[src/rtl/dac_sample_scheduler.sv]
// Paced round-robin arbiter sharing one AD5541A SPI DAC driver between N_SRC
// AXI-stream sample sources; one update slot every CLK_DIV mclk cycles.
//
// state | meaning
// IDLE  | waiting for a slot tick; arbitrates among eligible valid sources
// SEND  | holding a captured sample on m_axis until the driver accepts it
module dac_sample_scheduler #(
  parameter int N_SRC   = 4,
  parameter int DATA_W  = 16,
  parameter int CLK_DIV = 500
) (
  input  logic                       mclk,
  input  logic                       rst,
  input  logic                       en,
  input  logic [N_SRC-1:0]           src_mask,
  input  logic [N_SRC-1:0]           s_axis_valid,
  output logic [N_SRC-1:0]           s_axis_ready,
  input  logic [N_SRC*DATA_W-1:0]    s_axis_data,
  output logic                       m_axis_valid,
  input  logic                       m_axis_ready,
  output logic [DATA_W-1:0]          m_axis_data,
  output logic [$clog2(N_SRC)-1:0]   grant_idx,
  output logic                       dac_en,
  output logic [15:0]                underrun_cnt,
  output logic [15:0]                overrun_cnt
);

  localparam int IW = $clog2(N_SRC);
  localparam int DW = $clog2(CLK_DIV);
  localparam logic [DW-1:0] DIV_MAX = DW'(CLK_DIV - 1);
  localparam logic [IW-1:0] SRC_MAX = IW'(N_SRC - 1);

  typedef enum logic {IDLE, SEND} state_t;

  state_t              state_q, state_d;
  logic [DW-1:0]       div_cnt;
  logic [IW-1:0]       last_q;
  logic [DATA_W-1:0]   hold_q;
  logic                en_q;
  logic                tick;
  logic [N_SRC-1:0]    req;
  logic [IW-1:0]       cand;
  logic [IW-1:0]       win_idx;
  logic                win_found;
  logic                grant;
  logic                underrun_evt;
  logic                overrun_evt;

  assign tick = en & ~rst & (div_cnt == DIV_MAX);
  assign req  = s_axis_valid & src_mask;

  // Round-robin search starting just after the last winner, wrapping at N_SRC.
  always_comb begin
    win_found = 1'b0;
    win_idx   = '0;
    cand      = last_q;
    for (int k = 0; k < N_SRC; k++) begin
      cand = (cand == SRC_MAX) ? '0 : cand + 1'b1;
      if (!win_found && req[cand]) begin
        win_found = 1'b1;
        win_idx   = cand;
      end
    end
  end

  always_comb begin
    state_d      = state_q;
    grant        = 1'b0;
    s_axis_ready = '0;
    underrun_evt = 1'b0;
    overrun_evt  = 1'b0;
    case (state_q)
      IDLE: begin
        if (tick) begin
          if (win_found) begin
            grant                 = 1'b1;
            s_axis_ready[win_idx] = 1'b1;
            state_d               = SEND;
          end else begin
            underrun_evt = 1'b1;
          end
        end
      end
      SEND: begin
        // A slot landing during a pending transfer is lost, even on the accept cycle.
        overrun_evt = tick;
        if (m_axis_ready) state_d = IDLE;
      end
      default: state_d = IDLE;
    endcase
  end

  always_ff @(posedge mclk) begin
    if (rst) begin
      state_q      <= IDLE;
      div_cnt      <= '0;
      last_q       <= SRC_MAX;
      hold_q       <= '0;
      grant_idx    <= '0;
      en_q         <= 1'b0;
      underrun_cnt <= '0;
      overrun_cnt  <= '0;
    end else begin
      state_q <= state_d;
      en_q    <= en;
      if (!en || tick) div_cnt <= '0;
      else             div_cnt <= div_cnt + 1'b1;
      if (grant) begin
        hold_q    <= s_axis_data[int'(win_idx)*DATA_W +: DATA_W];
        last_q    <= win_idx;
        grant_idx <= win_idx;
      end
      if (underrun_evt && underrun_cnt != 16'hFFFF) underrun_cnt <= underrun_cnt + 16'd1;
      if (overrun_evt && overrun_cnt != 16'hFFFF)   overrun_cnt  <= overrun_cnt + 16'd1;
    end
  end

  assign m_axis_valid = (state_q == SEND);
  assign m_axis_data  = hold_q;
  assign dac_en       = en_q | (state_q == SEND);

endmodule

[config.mk]
export PLATFORM = ihp-sg13g2
export DESIGN_NAME = dac_sample_scheduler
export DESIGN_NICKNAME = d
export VERILOG_FILES = /design/src/rtl/dac_sample_scheduler.sv
export SDC_FILE = /design/constraint.sdc
export NUM_CORES = 1
export LEC_CHECK = 0
export ABC_AREA = 1
export BUFFER_PORTS_ARGS = -buffer_cell sg13g2_buf_4
export CAP_MARGIN = 20
export CELL_PAD_IN_SITES_DETAIL_PLACEMENT = 0
export CELL_PAD_IN_SITES_GLOBAL_PLACEMENT = 1
export CORE_MARGIN = 20
export CORE_UTILIZATION = 43
export CTS_BUF_LIST = sg13g2_buf_8
export DETAILED_ROUTE_END_ITERATION = 8
export PLACE_DENSITY_LB_ADDON = 0.15
export RECOVER_POWER = 50
export SYNTH_ARGS = -nofsm -noshare
export SYNTH_HDL_FRONTEND = slang
export SYNTH_SLANG_ARGS = --single-unit
[constraint.sdc]
create_clock -name mclk -period 3.2 [get_ports mclk]
set_input_delay 0.32 -clock mclk [delete_from_list [all_inputs] [get_ports mclk]]
set_output_delay 0.32 -clock mclk [all_outputs]
set_load 0.005 [all_outputs]
==> results of run 1 <==
==> critical path, delay by kind of cell, from the launching register on <==
family	cells	cell delay (ns)
DFF	1	0.24
and+or+nand+nor	6	0.65
AOI/OAI and AO/OA	3	0.32
buffers and inverters	3	0.46
==> cell usage after synthesis <==
cell      number
nand2_2        8
tiehi          1
nor3_1        14
nand3_1       75
nor4_1         2
nor3_2         4
nor2b_2        3
buf_4          2
o21ai_1       29
nor2_2         1
nor2b_1       26
nand4_1        7
a21o_1         2
dfrbpq_1      63
nand2_1       96
nor2_1        84
xnor2_1       11
buf_1         17
buf_8          2
inv_2          2
inv_1         51
buf_2          5
a21oi_1       29
and3_1         1
nand2b_1       7
==> worst min path at each step <==
stage / startpoint / endpoint / slack (ns) / depth (start not counted)
after detailed placement: div_cnt[8] / div_cnt[8] / 0.26 / 1
final: div_cnt[0] / div_cnt[0] / 0.27 / 1
after global routing: div_cnt[0] / div_cnt[0] / 0.28 / 1
after global placement: div_cnt[0] / div_cnt[0] / 0.26 / 1
after CTS: rst / m_axis_valid / 0.24 / 2
after floorplan: div_cnt[0] / div_cnt[0] / 0.25 / 1
==> cell type report <==
class	count	area, um2
Tie cell	63	457
Multi-Input combinational cell	399	3440
Clock buffer	17	401
Clock inverter	1	5.44
Timing Repair Buffer	163	2100
Sequential cell	63	3090
Fill cell	880	6150
Inverter	53	292
==> metrics by stage <==
| stage | hold WS, ns | area [um2] |
|---|---|---|
| 2_1_floorplan | 0.246 | 7520 |
| 3_3_place_gp | 0.259 | 9410 |
| 3_5_place_dp | 0.264 | 9410 |
| 4_1_cts | 0.244 | 9810 |
| 5_1_grt | 0.281 | 9780 |
| 6_report | 0.270 | 9780 |
==> flip-flops by register name, indices dropped and copies added (netlist names) <==
| signal | count |
|---|---|
| last_q | 2 |
| grant_idx | 2 |
| m_axis_data | 16 |
| underrun_cnt | 16 |
| div_cnt | 9 |
| m_axis_valid | 1 |
| en_q | 1 |
| overrun_cnt | 16 |
==> where the power goes <==
group	internal, mW	switching (mW)
sequential	1.06	0.000501
combinational	0.0686	0.0717
clock	0.386	0.213
==> kinds of logic after synthesis <==
group,after synthesis
xor gates and xnor gates,11
buffers and inverters,79
DFF,63
AOI/OAI and AO/OA,60
and+or+nand+nor,328
other,1
==> metal layers <==
layer / vias to the layer above / routed length, um / global-route usage [%] / part of all wire [%]
Metal1: 2167 / - / - / -
Metal2: 1712 / 8170 / 18.7 / 51
Metal3: 57 / 7770 / 13.5 / 48
Metal4: 0 / 237 / 0 / 1.5
Metal5: - / 0 / 0 / 0
==> results.sh, run 1 <==
export IMPL_crit_top_cell="nor2_1"
export IMPL_maxCapViolCount=0
export IMPL_cpPeakStageDelay_ns=0.24
export IMPL_grt_pass1_wl_um=25400
export IMPL_critPathCapture="s_axis_ready[0]"
export IMPL_worstSetupPathType="flip-flop to primary output"
export IMPL_rr_startpoint="last_q[0]"
export IMPL_final_common_cell="nand2_1"
export IMPL_die_x_um=168
export IMPL_rr_endpoint="m_axis_data[2]"
export IMPL_status="finished, violations left"
export IMPL_ctsHoldBuffers=0
export IMPL_antenna_found_initial=0
export IMPL_drive_above_1_share_pct=14.9
export IMPL_diodes=0
export IMPL_yosys_warnings=1
export IMPL_synth_xor_area_share_pct=2.26
export IMPL_synth_comb_area_leader="simple AND/OR/NAND/NOR gates"
export IMPL_final_hold_viol_count=0
export IMPL_dp_hpwl_um=13500
export IMPL_fin_crit_ns=2.21
export IMPL_ys_ff_latch=63
export IMPL_clk_latency_ns=0.22
export IMPL_initial_core_util_pct=44.4
export IMPL_violations="fanout limit"
export IMPL_syn_avg_cell_area_um2=13.0
export IMPL_wl_per_cell_um=21.3
export IMPL_setup_viol=0
export IMPL_place_ws_ns=1.06
export IMPL_synth_area_leader_cell="dfrbpq_1"
export IMPL_hp_class="flip-flop to flip-flop"
export IMPL_synth_compound_area_share_pct=7.80
export IMPL_wl_um=16200
export IMPL_yosys_area_share_simple_pct=38.6
export IMPL_vdd_drop_max_uv=2180
export IMPL_yosys_top_cells_area="dfrbpq_1, nand2_1, nand3_1"
export IMPL_synth_top_area_share_pct=43.7
export IMPL_vias_per_cell=5.19
export IMPL_reg2reg_slack_ns=1.05
export IMPL_synthMuxAreaShare_pct=0
export IMPL_p_per_area_nw_per_um2=185
export IMPL_cp_data_required_time_ns=2.88
export IMPL_fmax_mhz=452
export IMPL_arrival_ns=1.89
export IMPL_drv_slew=0
export IMPL_tightestPinTransition_ns=0.477
export IMPL_grt_max_degree=17
export IMPL_drc_errors=0
export IMPL_port_buffer_count=131
export IMPL_post_route_util_pct=61.4
export IMPL_n_tap_cell=0
export IMPL_place_inst=741
export IMPL_layout_common_cells="nand2_1, nor2_1, buf_4"
export IMPL_syn_inst=542
export IMPL_drt_iter0_drc=202
export IMPL_cts_setup_buffers=0
export IMPL_leakagePower_nw=430
export IMPL_clk_pin_slew_ns=0.03
export IMPL_startpoint_type="flip-flop"
export IMPL_rsz0062_at_grt="false"
export IMPL_crit_fanout=8
export IMPL_crit_chain="buf_1 -> nor2_1 -> a21oi_1 -> nor2_1 -> a21oi_1 -> nand2b_1 -> nand3_1 -> o21ai_1 -> buf_1 -> nand2_1 -> nor2_1 -> buf_4"
export IMPL_vias=3936
export IMPL_rows=33
export IMPL_cts_sinks=63
export IMPL_nets=836
export IMPL_synth_cell_type_count=25
export IMPL_gp_congestion=0.620
export IMPL_dieArea_um2=28300
export IMPL_htreeDepth=4
export IMPL_clockRootBuffer="buf_8"
export IMPL_area_delta_synth_final_pct=38.3
export IMPL_critPathSlowestCell="dfrbpq_1"
export IMPL_firstDrtPassIters=4
export IMPL_power_mw=1.80
export IMPL_r2r_cells=16
export IMPL_fin_cells=759
export IMPL_core_area_um2=15900
export IMPL_cts_buffer_depth=2
export IMPL_ant_nets=0
export IMPL_yosysSeqAreaShare_pct=43.7
export IMPL_slew_headroom_pct=81.0
export IMPL_cts_resized=0
export IMPL_post_route_period_util_pct=69.1
export IMPL_setup_tns_ns=0
export IMPL_die_h_um=168
export IMPL_cp_end_kind="primary output"
export IMPL_syn_cell_area_um2=7070
export IMPL_track_usage_pct=7.91
export IMPL_grt_pass1_vias=4087
export IMPL_crit_start="last_q[0]"
export IMPL_cts_buffers=17
export IMPL_drv_fanout=1
export IMPL_io_pins=132
export IMPL_timing_final_ws_setup_ns=0.988
export IMPL_grt_ovfl_total=0
export IMPL_cts_tree="done"
export IMPL_skew_ns=0.00411
Note: power is estimated with default switching activity, not from simulation.
==> run 2: changes to the inputs <==
Settings changed: CORE_UTILIZATION 43 to 36.
Clock period 3.2 ns to 1.9 ns, I/O delays scaled along.
==> run 2 against run 1 <==
Effect of this change:
- the flow still finishes with violations (fanout limit)
- final cell count is 3.3% higher
- wire length is 7.5% higher
- critical path type unchanged
- first-iteration DRC count is 32% lower
- largest cell class unchanged
- clock skew is 0.00099 ns higher
==> results.sh, run 2 (synthesis results as in run 1) <==
export IMPL_fillers=1122
export IMPL_leakagePower_nw=607
export IMPL_arrival_ns=1.56
export IMPL_hp_class="primary input to flip-flop"
export IMPL_drv_slew=0
export IMPL_cts_buffers=17
export IMPL_track_usage_pct=7.34
export IMPL_firstDrtPassIters=4
export IMPL_violations="fanout limit"
export IMPL_clk_latency_ns=0.22
export IMPL_final_common_cell="nand2_1"
export IMPL_ant_nets=0
export IMPL_skew_ns=0.00510
export IMPL_status="finished, violations left"
export IMPL_cts_tree="done"
export IMPL_antenna_found_initial=0
export IMPL_tightestPinTransition_ns=0.470
export IMPL_grt_pass1_vias=4124
export IMPL_hold_path_cell_count=2
export IMPL_grt_busiest_layer="Metal2"
export IMPL_startpoint_type="flip-flop"
export IMPL_cp_data_required_time_ns=1.71
export IMPL_cts_buffer_depth=2
export IMPL_io_pins=132
export IMPL_maxCapViolCount=0
export IMPL_fin_crit_ns=1.75
export IMPL_vias_per_cell=5.17
export IMPL_post_route_util_pct=53.0
export IMPL_routed_wl_metal4_um=221
export IMPL_drive_above_1_share_pct=17.6
export IMPL_drv_fanout=1
export IMPL_cts_sinks=63
export IMPL_clockRootBuffer="buf_8"
export IMPL_crit_fanout=7
export IMPL_grt_pass1_wl_um=27200
export IMPL_wl_per_cell_um=22.2
export IMPL_n_tap_cell=0
export IMPL_clk_pin_slew_ns=0.03
export IMPL_wirelength_metal2_um=9590
export IMPL_gp_congestion=0.599
export IMPL_rr_endpoint="m_axis_data[1]"
export IMPL_diodes=0
export IMPL_die_h_um=180
export IMPL_ctsHoldBuffers=0
export IMPL_place_ws_ns=-0.0539
export IMPL_vdd_drop_max_uv=12800
export IMPL_timing_final_ws_setup_ns=0.150
export IMPL_min_from="rst"
export IMPL_post_route_period_util_pct=92.1
export IMPL_dp_hpwl_um=14300
export IMPL_grtUsagemetal4_pct=0
export IMPL_vias=4051
export IMPL_fmax_mhz=572
export IMPL_final_seq_area_um2=3090
export IMPL_grt_max_degree=17
export IMPL_routed_wl_metal3_um=7560
export IMPL_area_delta_synth_final_pct=42.6
export IMPL_htreeDepth=4
export IMPL_drt_iter0_drc=137
export IMPL_p_per_area_nw_per_um2=306
export IMPL_grt_ovfl_total=0
export IMPL_initial_core_util_pct=37.2
export IMPL_cp_end_kind="primary output"
export IMPL_r2r_cells=13
export IMPL_setup_tns_ns=0
export IMPL_metal2_usage_pct=18.4
export IMPL_layout_common_cells="nand2_1, nor2_1, buf_4"
export IMPL_worstSetupPathType="flip-flop to primary output"
export IMPL_die_x_um=180
export IMPL_use_metal3_pct=11.7
export IMPL_wl_um=17400
export IMPL_reg2reg_slack_ns=0.18
export IMPL_rows=36
export IMPL_hold_path_end="m_axis_valid"
export IMPL_port_buffer_count=131
export IMPL_slew_headroom_pct=81.2
export IMPL_core_area_um2=19000
export IMPL_nets=861
export IMPL_setup_viol=0
export IMPL_dieArea_um2=32400
export IMPL_final_hold_viol_count=0
export IMPL_drc_errors=0
export IMPL_rr_startpoint="last_q[0]"
export IMPL_multi_input_area_um2=3460
run 2: cell count changes in the layout (fill, tap and decap cells not counted), moves of 3 or more:
cell and delta:
buf_2 +13, buf_1 +4, buf_4 +4, dlygate4sd2_1 +3
run 2: layout make-up:
cell class | instances | share of cell area (%)
flip-flops and latches | 63 | 30.6
clock inverters | 1 | 0.0540
repair buffers | 188 | 23.5
inverters | 53 | 2.92
tie cells | 63 | 4.54
multi-input cells | 399 | 34.4
clock buffers | 17 | 3.98
run 2: through the flow:
step                      power (mW)  cells  cell area [um2]  hold slack (ns)
after detailed placement        2.05    755             9510            0.264
after global placement          2.05    755             9510            0.263
after CTS                       3.11    776             9950            0.109
final                           3.09    784            10100            0.125
after global routing            3.20    784            10100            0.109
after floorplan                 1.93    604             7520            0.246
run 2: worst max-delay path: stages, from the launching register on:
cell	delay (ns)
dfrbpq_2	0.22
buf_8	0.10
a21oi_1	0.09
nor2_1	0.06
a21oi_1	0.16
a21o_1	0.16
o21ai_1	0.10
buf_2	0.11
buf_1	0.10
nor3_1	0.11
buf_4	0.13
run 2: metal layers:
metal,vias up,part of all wire [%]
Metal5,-,0.075
Metal4,4,1.3
Metal3,64,43
Metal2,1769,55
Metal1,2214,-
run 2: worst max path at each step:
stage	end	startpoint	slack, ns	cells past startpoint
floorplan	overrun_cnt[2]	overrun_cnt[0]	0.25	12
global route	s_axis_ready[1]	last_q[0]	-0.03	11
finish	s_axis_ready[1]	last_q[0]	0.15	10
global placement	m_axis_data[1]	last_q[0]	-0.02	12
CTS	s_axis_ready[1]	last_q[0]	0.02	10
detailed placement	m_axis_data[1]	last_q[0]	-0.05	12
run 2: report_power, final:
part           internal [mW]  switching (mW)
Combinational          0.134           0.132
Clock                  0.650           0.375
Sequential              1.79        0.000838
Total                   2.58           0.508
run 2: timing repair:
item / in CTS / in global routing
setup buffers: 3 / 8
resized for setup: 4 / 23
setup endpoints to repair: 8 / 34
pin swaps: 1 / 6
==> run 3: changes to the inputs <==
--- a/config.mk
+++ b/config.mk
@@ -17,4 +17,5 @@
 export PLACE_DENSITY_LB_ADDON = 0.15
 export RECOVER_POWER = 50
+export SETUP_SLACK_MARGIN = 0.3
 export SYNTH_ARGS = -nofsm -noshare
 export SYNTH_HDL_FRONTEND = slang
==> constraint.sdc (replaced) <==
create_clock -name mclk -period 1.9 [get_ports mclk]
set_input_delay 0.285 -clock mclk [delete_from_list [all_inputs] [get_ports mclk]]
set_output_delay 0.285 -clock mclk [all_outputs]
set_load 0.005 [all_outputs]
==> run 3 against run 2 <==
Effect of this change:
- the run still ends with fanout limit unresolved
- global-route usage is 0.081 points higher
- total power is 2.7% higher
- via count rose by 6.0%
- sequential share of layout area shrank 2.2 points
- non-clock buffer count grew 45
==> results.sh, run 3 (synthesis results as in run 1) <==
export IMPL_ctsHoldBuffers=0
export IMPL_crit_start="last_q[0]"
export IMPL_worstSetupPathType="flip-flop to primary output"
export IMPL_io_pins=132
export IMPL_dp_hpwl_um=14200
export IMPL_vias_per_cell=5.10
export IMPL_clockPowerShare_pct=34.2
export IMPL_cp_data_required_time_ns=1.62
export IMPL_drv_fanout=1
export IMPL_track_usage_pct=7.42
export IMPL_initial_core_util_pct=37.2
export IMPL_port_buffer_count=131
export IMPL_cpPeakStageDelay_ns=0.22
export IMPL_fin_crit_ns=1.76
export IMPL_clk_pin_slew_ns=0.03
export IMPL_crit_chain="buf_8 -> xnor2_1 -> buf_1 -> buf_2 -> buf_1 -> buf_1 -> nand4_1 -> nand3_1 -> buf_2 -> and3_1 -> buf_4"
export IMPL_rr_endpoint="m_axis_data[2]"
export IMPL_area_delta_synth_final_pct=53.8
export IMPL_clk_latency_ns=0.23
export IMPL_routed_wl_metal3_um=7880
export IMPL_grt_pass1_vias=4163
export IMPL_rows=36
export IMPL_vias=4294
export IMPL_internal_power_mw=2.62
export IMPL_dieArea_um2=32400
export IMPL_critPathSlowestCell="dfrbpq_2"
export IMPL_leakagePower_nw=570
export IMPL_nets=906
export IMPL_core_area_um2=19000
export IMPL_place_ws_ns=0.0289
export IMPL_cts_tree="done"
export IMPL_timing_final_ws_setup_ns=0.138
export IMPL_grt_max_degree=17
export IMPL_switching_share_pct=17.3
export IMPL_fmax_mhz=568
export IMPL_status="finished, violations left"
export IMPL_htreeDepth=4
export IMPL_cp_end_kind="primary output"
export IMPL_critPathCapture="s_axis_ready[2]"
export IMPL_drt_iter0_drc=172
export IMPL_setup_viol=0
export IMPL_grt_pass1_wl_um=27400
export IMPL_arrival_ns=1.48
export IMPL_die_x_um=180
export IMPL_hp_class="primary input to flip-flop"
export IMPL_rr_startpoint="last_q[0]"
export IMPL_p_per_area_nw_per_um2=292
export IMPL_firstDrtPassIters=6
export IMPL_final_hold_viol_count=0
export IMPL_wl_um=18300
export IMPL_crit_fanout=5
export IMPL_routed_wl_metal4_um=472
export IMPL_ant_nets=0
export IMPL_grt_ovfl_total=0
export IMPL_layout_common_cells="buf_4, nand3_1, buf_1"
export IMPL_maxCapViolCount=0
export IMPL_gp_congestion=0.597
export IMPL_vdd_drop_max_uv=7630
export IMPL_antenna_found_initial=0
export IMPL_cts_sinks=63
export IMPL_setup_tns_ns=0
export IMPL_cts_buffer_depth=2
export IMPL_crit_top_cell="buf_1"
export IMPL_n_tap_cell=0
export IMPL_tightestPinTransition_ns=0.464
export IMPL_wirelength_metal2_um=9900
export IMPL_diodes=0
export IMPL_cts_buffers=17
export IMPL_skew_ns=0.00618
export IMPL_switchingPower_uw=550
export IMPL_post_route_period_util_pct=92.7
export IMPL_reg2reg_slack_ns=0.18
export IMPL_die_h_um=180
export IMPL_clockRootBuffer="buf_8"
export IMPL_violations="fanout limit"
export IMPL_wl_per_cell_um=21.7
export IMPL_startpoint_type="flip-flop"
export IMPL_final_common_cell="buf_4"
export IMPL_rsz0062_at_grt="true"
export IMPL_drive_above_1_share_pct=25.5
export IMPL_seqPwrFrac_pct=56.6
export IMPL_r2r_cells=15
export IMPL_drv_slew=0
export IMPL_slew_headroom_pct=81.5
export IMPL_combPwrFrac_pct=9.2
export IMPL_drc_errors=0
run 3: worst min path at each step:
| stage | start | end | slack (ns) | depth (start not counted) |
|---|---|---|---|---|
| after CTS | rst | grant_idx[1] | 0.20 | 2 |
| after floorplan | div_cnt[0] | div_cnt[0] | 0.25 | 1 |
| final | rst | grant_idx[1] | 0.21 | 2 |
| after global placement | div_cnt[8] | div_cnt[8] | 0.26 | 1 |
| after detailed placement | div_cnt[8] | div_cnt[8] | 0.26 | 1 |
| after global routing | rst | grant_idx[0] | 0.19 | 2 |
run 3: area by class of cell:
type | count | area, um2
flip-flops and latches | 63 | 3090
fillers | 1089 | 8140
clock buffers | 17 | 401
repair buffers | 233 | 2880
inverters | 53 | 298
tie cells | 63 | 457
multi-input cells | 399 | 3670
clock inverters | 14 | 76.2
run 3: timing repair:
action                     4_1_cts  5_1_grt
setup endpoints to repair       48       55
setup buffers                   27       29
resized for setup               40       66
cloned                           0        0
pin swaps                        7       36
run 3: critical path, delay by kind of cell, from the launching register on:
kind,cells,cell delay (ns)
XOR/XNOR,1,0.12
buffers and inverters,7,0.61
AND/OR/NAND/NOR,3,0.29
flip-flops,1,0.22
run 3: through the flow:
stage	cells	util (%)	instance area, um2	total power, mW	hold slack (ns)
global route	842	57.2	10900	3.29	0.194
detailed placement	755	50.2	9540	2.06	0.264
finish	842	57.2	10900	3.17	0.214
floorplan	604	-	7520	1.93	0.246
global placement	755	50.2	9540	2.06	0.261
CTS	813	54.8	10400	3.18	0.199
run 3: power groups by stage:
stage | logic [mW] | clock network [mW] | registers, mW
after floorplan | 0.119 | 0 | 1.81
after global placement | 0.247 | 0 | 1.81
after detailed placement | 0.250 | 0 | 1.81
after CTS | 0.273 | 1.11 | 1.79
after global routing | 0.318 | 1.18 | 1.79
final | 0.293 | 1.08 | 1.79
run 3: per-layer routing:
| layer | up-vias | part of all wire (%) | GRT usage [%] |
|---|---|---|---|
| Metal2 | 1889 | 54 | 18.4 |
| Metal3 | 81 | 43 | 12.0 |
| Metal4 | 0 | 2.6 | 0 |
| Metal1 | 2324 | - | - |
| Metal5 | - | 0 | 0 |
